--- src/rtl/saida_pkg.sv ---
// Shared constants and types for the saida_reg registered-add datapath.
package saida_pkg;

  localparam int WIDTH = 4;

  localparam logic SEL_B = 1'b0;
  localparam logic SEL_C = 1'b1;

  typedef logic [WIDTH-1:0] word_t;

endpackage : saida_pkg

--- src/rtl/registrador_en.sv ---
// WIDTH-bit register with asynchronous active-low clear and synchronous load enable.
module registrador_en #(
  parameter int WIDTH = saida_pkg::WIDTH
) (
  input  logic             clk,
  input  logic             rst_n,
  input  logic             enable,
  input  logic [WIDTH-1:0] d,
  output logic [WIDTH-1:0] q
);

  always_ff @(posedge clk or negedge rst_n) begin
    if (!rst_n) begin
      q <= '0;
    end else if (enable) begin
      q <= d;
    end
  end

endmodule : registrador_en

--- src/rtl/saida_reg.sv ---
// Registered add stage: selects entradaB/entradaC, adds entradaA, and captures the
// wrapped sum in an enabled register one clock later.
module saida_reg
  import saida_pkg::*;
#(
  parameter int WIDTH = saida_pkg::WIDTH
) (
  input  logic             clk,
  input  logic             rst,
  input  logic             enable,
  input  logic             sel_mux,
  input  logic [WIDTH-1:0] entradaA,
  input  logic [WIDTH-1:0] entradaB,
  input  logic [WIDTH-1:0] entradaC,
  output logic [WIDTH-1:0] saida_registrador
);

  logic [WIDTH-1:0] mux_out;
  logic [WIDTH-1:0] soma;
  logic [WIDTH-1:0] carry;

  // A known select never lets an X on the unselected input reach the sum.
  always_comb begin
    mux_out = entradaB;
    if (sel_mux == SEL_C) begin
      mux_out = entradaC;
    end
  end

  assign carry[0] = 1'b0;

  // Ripple-carry chain; the carry out of the top bit is intentionally not built.
  for (genvar i = 0; i < WIDTH; i++) begin : g_fa
    assign soma[i] = entradaA[i] ^ mux_out[i] ^ carry[i];
    if (i < WIDTH - 1) begin : g_carry
      assign carry[i+1] = (entradaA[i] & mux_out[i]) |
                          (carry[i] & (entradaA[i] ^ mux_out[i]));
    end
  end

  registrador_en #(
    .WIDTH (WIDTH)
  ) u_registrador (
    .clk    (clk),
    .rst_n  (rst),
    .enable (enable),
    .d      (soma),
    .q      (saida_registrador)
  );

endmodule : saida_reg

--- config.mk ---
export PLATFORM = ihp-sg13g2
export DESIGN_NAME = saida_reg
export DESIGN_NICKNAME = d
export VERILOG_FILES = /design/src/rtl/saida_pkg.sv /design/src/rtl/registrador_en.sv /design/src/rtl/saida_reg.sv
export SDC_FILE = /design/constraint.sdc
export NUM_CORES = 1
export LEC_CHECK = 0
export BUFFER_PORTS_ARGS = -buffer_cell sg13g2_buf_2
export CORE_AREA = 30 30 93 96
export CTS_BUF_LIST = sg13g2_buf_4 sg13g2_buf_8
export CTS_CLUSTER_SIZE = 7
export DETAILED_ROUTE_END_ITERATION = 7
export DIE_AREA = 0 0 123 126
export PLACE_DENSITY_LB_ADDON = 0.05
export SETUP_SLACK_MARGIN = 0.15
export SYNTH_ARGS = -nofsm -noshare
export SYNTH_HDL_FRONTEND = slang
export SYNTH_SLANG_ARGS = --single-unit
--- constraint.sdc ---
create_clock -name clk -period 1.2 [get_ports clk]
set_input_delay 0.24 -clock clk [delete_from_list [all_inputs] [get_ports clk]]
set_output_delay 0.24 -clock clk [all_outputs]
set_load 0.02 [all_outputs]
==> impl_metrics.json, run 1 <==
{
  "nFillCells": 297,
  "drt-initial-drc-count": 9,
  "core_area_sq_um": 4010,
  "power_density_nw_per_um2": 563,
  "synth_ff_type": "dfrbpq_1",
  "cpPeakStageDelay_ns": 0.20,
  "avgSynthCellArea_sq_um": 16.2,
  "hold_ws_ns": 0.287,
  "cts.htree.levels": 1,
  "synthToLayoutAreaGrowth_pct": 39.5,
  "maxCapViolCount": 0,
  "finalCriticalPeriod_ns": 0.977,
  "vias": 332,
  "portBuffers": 19,
  "final_util_pct": 21.4,
  "clockBufferDepth": 2,
  "biggestRegsByFlops": "u_registrador.q (4)",
  "drv_slew": 0,
  "die-area_sq_um": 15500,
  "clock_latency_ns": 0.15,
  "ys_seq_area_share_pct": 31.9,
  "finalClockSkew_ns": 0,
  "critical_path.slowest_cell": "mux2_2",
  "ys_top_cells_by_area": "dfrbpq_1 32%, mux2_2 13%, mux2_1 8.9%",
  "reg2reg_depth": 2,
  "fin_ws_ns": 0.223,
  "p_leak_nw": 200,
  "rrSetupSlack_ns": 0.76,
  "cp-start-kind": "primary input",
  "relSlewSlack_pct": 93.1,
  "r2r_start": "u_registrador.q[3]",
  "clockRootBuffer": "buf_4",
  "die-width_microns": 123,
  "largest_register_ffs": 4,
  "path_max_fanout": 6,
  "synth_seq_cells": 4,
  "drcViolationCount": 0,
  "fmax_mhz": 1020,
  "ys_warn_count": 1,
  "placedInstanceArea_sq_um": 787,
  "crit_chain": "buf_2 > mux2_2 > a22oi_1 > buf_1 > nand2_2 > xnor2_1 > mux2_1",
  "final_cell_area_sq_um": 858,
  "initial_core_util_pct": 15.3,
  "setup_tns_ns": 0,
  "rsz0062_at_grt": "false",
  "track_usage_pct": 1.64,
  "grt_pass1_vias": 377,
  "setup_viol": 0,
  "rows": 17,
  "cts_sinks": 4,
  "die_h_microns": 126,
  "drv_fanout": 0,
  "worstSetupEndpointType": "register",
  "yosysUniqueCellTypes": 17,
  "wl_microns": 1720,
  "hold_viol": 0,
  "timing.rr.end": "u_registrador.q[3]",
  "power_uw": 483,
  "clk_pin_slew_ns": 0.03,
  "finalNonFillerCells": 63,
  "worst_slew_pin_slew_ns": 0.173,
  "status": "finished, final reports clean",
  "arrival_ns": 1.01,
  "crit_type": "primary input to register",
  "ios": 20,
  "grt_max_degree": 7,
  "regMostFlops": "u_registrador.q",
  "drtAntennaViolNets": 0,
  "placedCellCount": 57,
  "syn-cell-area_sq_um": 615,
  "postSynthCellCount": 38,
  "antenna_found_initial": 0,
  "overflow": 0,
  "dp_slack_ns": 0.0263,
  "gp_congestion": 0.495,
  "yosysTopAreaCell": "dfrbpq_1",
  "layout-drive-gt1-share_pct": 44.4,
  "hold_buffers": 0,
  "hp-class": "primary input to asynchronous set/reset pin",
  "fin_crit_sh_pct": 81.4,
  "grt_pass1_wl_microns": 2610,
  "drt_first_pass_iters": 2,
  "cts_buffers": 3,
  "tap-cell-count": 0,
  "cp.required_ns": 1.24,
  "synth_top_area_share_pct": 31.9,
  "viasPerCell": 5.27,
  "finalNetCount": 81,
  "ir_worst_vdd_mv": 1.05,
  "synthesis.nets": 54,
  "cts_tree": "done",
  "routedWlPerCell_microns": 27.2,
  "antenna_cells": 0
}
## kinds of logic (layout without fill, tap and decap cells)
| group | Yosys count | after routing | synth area share, % |
|---|---|---|---|
| compound gates | 8 | 8 | 15.3 |
| xor+xnor | 5 | 5 | 11.8 |
| buf+inv | 1 | 26 | 0.885 |
| flops | 4 | 4 | 31.9 |
| mux | 7 | 7 | 21.8 |
| simple gates | 13 | 13 | 18.3 |
## worst max-delay path, delay by kind of cell
kind | cells | cell delay, ns
buffers and inverters | 2 | 0.20
xor gates and xnor gates | 1 | 0.10
and+or+nand+nor | 1 | 0.05
AOI/OAI and AO/OA | 1 | 0.11
muxes | 2 | 0.32
## cell usage in the layout (no fill, tap or decap), types with 2 or more instances in the layout
cell | synthesis | routed
mux2_2 | 4 | 4
buf_2 | 0 | 19
a22oi_1 | 3 | 3
nand2_1 | 3 | 3
mux2_1 | 3 | 3
dfrbpq_1 | 4 | 4
and2_1 | 4 | 4
buf_1 | 0 | 3
xnor2_1 | 3 | 3
a221oi_1 | 3 | 3
buf_4 | 0 | 3
xor2_1 | 2 | 2
## layer usage
metal   track usage (%)  wire length, microns  vias up
Metal1                -                     -      193
Metal2             4.51                  1000      139
Metal3             2.34                   714        0
Metal4                0                     0        0
Metal5                0                     0        -
## how the worst max path moves through the flow
stage	from	endpoint	slack [ns]	depth (start not counted)
2_1_floorplan	sel_mux	u_registrador.q[2]	0.24	5
3_3_place_gp	sel_mux	u_registrador.q[2]	0.05	6
3_5_place_dp	sel_mux	u_registrador.q[2]	0.03	6
4_1_cts	sel_mux	u_registrador.q[2]	0.19	6
5_1_grt	sel_mux	u_registrador.q[2]	0.14	7
6_report	sel_mux	u_registrador.q[2]	0.22	7
## where the power goes
group / total, mW / internal, mW / switching, mW
clock network: 0.125 / 0.0906 / 0.0345
registers: 0.224 / 0.216 / 0.00847
logic: 0.134 / 0.0700 / 0.0638
total: 0.483 / 0.376 / 0.107
## cell type report
| cell class | count | area (sq um) | share of cell area [%] |
|---|---|---|---|
| clock buffers | 3 | 43.5 | 5.07 |
| flip-flops and latches | 4 | 196 | 22.8 |
| multi-input cells | 33 | 419 | 48.8 |
| inverters | 1 | 5.44 | 0.634 |
| repair buffers | 22 | 194 | 22.6 |
## synth_stat cells (2+ instances only)
cell type,n
mux2_1,3
dfrbpq_1,4
a21oi_1,2
mux2_2,4
a221oi_1,3
a22oi_1,3
xnor2_1,3
and2_1,4
nand2_1,3
xor2_1,2
## timing repair
item	CTS	global route
setup buffers	0	3
hold endpoints to repair	0	0
resized for setup	0	1
setup endpoints to repair	0	2
Power figures use the tool's default switching activity.
==> run 2, diff against run 1 <==
Settings changed: ABC_AREA set to 1.
Clock period 1.2 ns to 1 ns, I/O delays scaled along.
==> impl_metrics.json, run 2 <==
{
  "synth_top_area_share_pct": 32.0,
  "syn-cell-area_sq_um": 611,
  "avgSynthCellArea_sq_um": 12.2,
  "postSynthCellCount": 50,
  "p_leak_nw": 192,
  "clk_pin_slew_ns": 0.03,
  "die_h_microns": 126,
  "setup_viol": 0,
  "fmax_mhz": 1300,
  "initial_core_util_pct": 15.2,
  "synth.top_cells.by_count": "15 x nand2_1, 6 x nor2_1, 4 x dfrbpq_1, 4 x inv_1",
  "rrSetupSlack_ns": 0.60,
  "ys_seq_area_share_pct": 32.0,
  "ios": 20,
  "ir_worst_vdd_mv": 1.99,
  "drtAntennaViolNets": 0,
  "clockRootBuffer": "buf_4",
  "viasPerCell": 4.58,
  "yosysMostFrequentCell": "nand2_1",
  "ys_top_cells_by_area": "dfrbpq_1 32%, nand2_1 18%, nor2_1 7.1%",
  "routedWlPerCell_microns": 21.4,
  "metal2Wirelength_microns": 771,
  "final_util_pct": 23.6,
  "r2r_start": "u_registrador.q[2]",
  "wl_microns": 1720,
  "gp_congestion": 0.496,
  "power_density_nw_per_um2": 586,
  "timing.rr.end": "u_registrador.q[2]",
  "rsz0062_at_grt": "true",
  "reg2reg_depth": 2,
  "regMostFlops": "u_registrador.q",
  "cp_top_family": "simple AND/OR/NAND/NOR gates",
  "finalNetCount": 98,
  "cpPeakStageDelay_ns": 0.11,
  "hold_viol": 0,
  "biggestRegsByFlops": "u_registrador.q (4)",
  "grt_pass1_vias": 405,
  "grt_pass1_wl_microns": 2530,
  "antenna_found_initial": 0,
  "synthToLayoutAreaGrowth_pct": 54.9,
  "placedCellCount": 75,
  "finalClockSkew_ns": 0,
  "yosysTopAreaCell": "dfrbpq_1",
  "critical_path.slowest_cell": "o21ai_1",
  "grt_max_degree": 9,
  "synth_seq_cells": 4,
  "wl_metal4_microns": 0,
  "drv_slew": 0,
  "arrival_ns": 0.81,
  "synthesis.nets": 66,
  "overflow": 0,
  "worstSetupEndpointType": "register",
  "drt-initial-drc-count": 10,
  "relSlewSlack_pct": 95.6,
  "ys_warn_count": 1,
  "cp.required_ns": 1.04,
  "synth_ff_type": "dfrbpq_1",
  "clock_latency_ns": 0.15,
  "top_layer": "Metal3",
  "crit_buf_inv": 2,
  "hold_ws_ns": 0.252,
  "clockBufferDepth": 2,
  "finalCriticalPeriod_ns": 0.768,
  "portBuffers": 19,
  "crit_chain": "buf_16 > inv_8 > nand2_1 > nand2_1 > nand2_1 > o21ai_1 > nand2_1 > nand2_1 > nand2_2 > nand3_1 > nand2_1",
  "tap-cell-count": 0,
  "cts_sinks": 4,
  "drt_first_pass_iters": 3,
  "yosysUniqueCellTypes": 16,
  "drv_fanout": 0,
  "crit_end": "u_registrador.q[3]",
  "core_area_sq_um": 4010,
  "cts_tree": "done",
  "fin_crit_sh_pct": 76.8,
  "hp-class": "primary input to asynchronous set/reset pin",
  "rows": 17,
  "dpl.hpwl_microns": 1500,
  "track_usage_pct": 1.57,
  "hold_buffers": 0,
  "maxCapViolCount": 0,
  "cts.htree.levels": 1,
  "drcViolationCount": 0,
  "startpoint": "sel_mux",
  "die-width_microns": 123,
  "status": "finished, final reports clean",
  "antenna_cells": 0,
  "vias": 366,
  "finalNonFillerCells": 80,
  "cp-start-kind": "primary input",
  "layout-drive-gt1-share_pct": 40.0,
  "crit_type": "primary input to register",
  "die-area_sq_um": 15500,
  "path_max_fanout": 6,
  "wl_metal3_microns": 943,
  "largest_register_ffs": 4,
  "layout_common_cells": "18 x buf_2, 12 x nand2_1, 8 x buf_1",
  "worst_slew_pin_slew_ns": 0.112,
  "cp_num_cells": 11,
  "cts_buffers": 3,
  "layout_commonest_cell": "buf_2",
  "crit_path_frequent_cell": "nand2_1"
}
-- run 2: worst min-delay path by stage --
stage / from / end / slack [ns] / cells past startpoint
2_1_floorplan: enable / u_registrador.q[2] / 0.28 / 1
3_3_place_gp: u_registrador.q[0] / u_registrador.q[0] / 0.29 / 2
3_5_place_dp: u_registrador.q[3] / u_registrador.q[3] / 0.28 / 2
4_1_cts: rst / u_registrador.q[3] / 0.25 / 1
5_1_grt: rst / u_registrador.q[0] / 0.25 / 1
6_report: rst / u_registrador.q[0] / 0.25 / 1
-- run 2: cell families after synthesis --
kind of cell           Yosys count  synth area share [%]
AO/OA/AOI/OAI                    5                  8.31
flip-flops                       4                  32.0
XOR/XNOR                         5                  11.9
AND/OR/NAND/NOR                 30                  39.2
buffers and inverters            5                  5.34
multiplexers                     1                  3.26
-- run 2: layer usage --
metal,up-vias,GRT usage (%)
Metal5,-,0
Metal4,0,0
Metal3,0,3.17
Metal2,146,3.08
Metal1,220,-
-- run 2: timing repair --
action / in CTS / in global routing
resized for setup: 0 / 8
setup buffers: 0 / 2
endpoints found under the setup margin: 0 / 1
-- run 2: worst register-to-register path, delay by kind of cell, from the launching register on --
kind	cells	stage delay, ns
flops	1	0.17
compound gates	1	0.04
simple gates	1	0.07
-- run 2: per-stage QoR --
step | setup TNS [ns] | cell area, sq um | power, mW | setup WS, ns
CTS | 0 | 871 | 0.551 | 0.156
floorplan | 0 | 611 | 0.328 | 0.158
finish | 0 | 947 | 0.555 | 0.232
global route | 0 | 947 | 0.592 | 0.147
detailed placement | -0.00912 | 827 | 0.397 | -0.00912
global placement | -0.0219 | 827 | 0.397 | -0.0219
-- run 2: where the power goes --
part           switching, mW  internal (mW)
registers            0.00684          0.244
logic                 0.0756         0.0772
clock network         0.0424          0.109
-- run 2: final cells by class --
class,instances,area (sq um)
clock buffers,3,43.5
fillers,308,3060
inverters,5,39.9
multi-input cells,41,401
flip-flops and latches,4,196
repair buffers,27,267
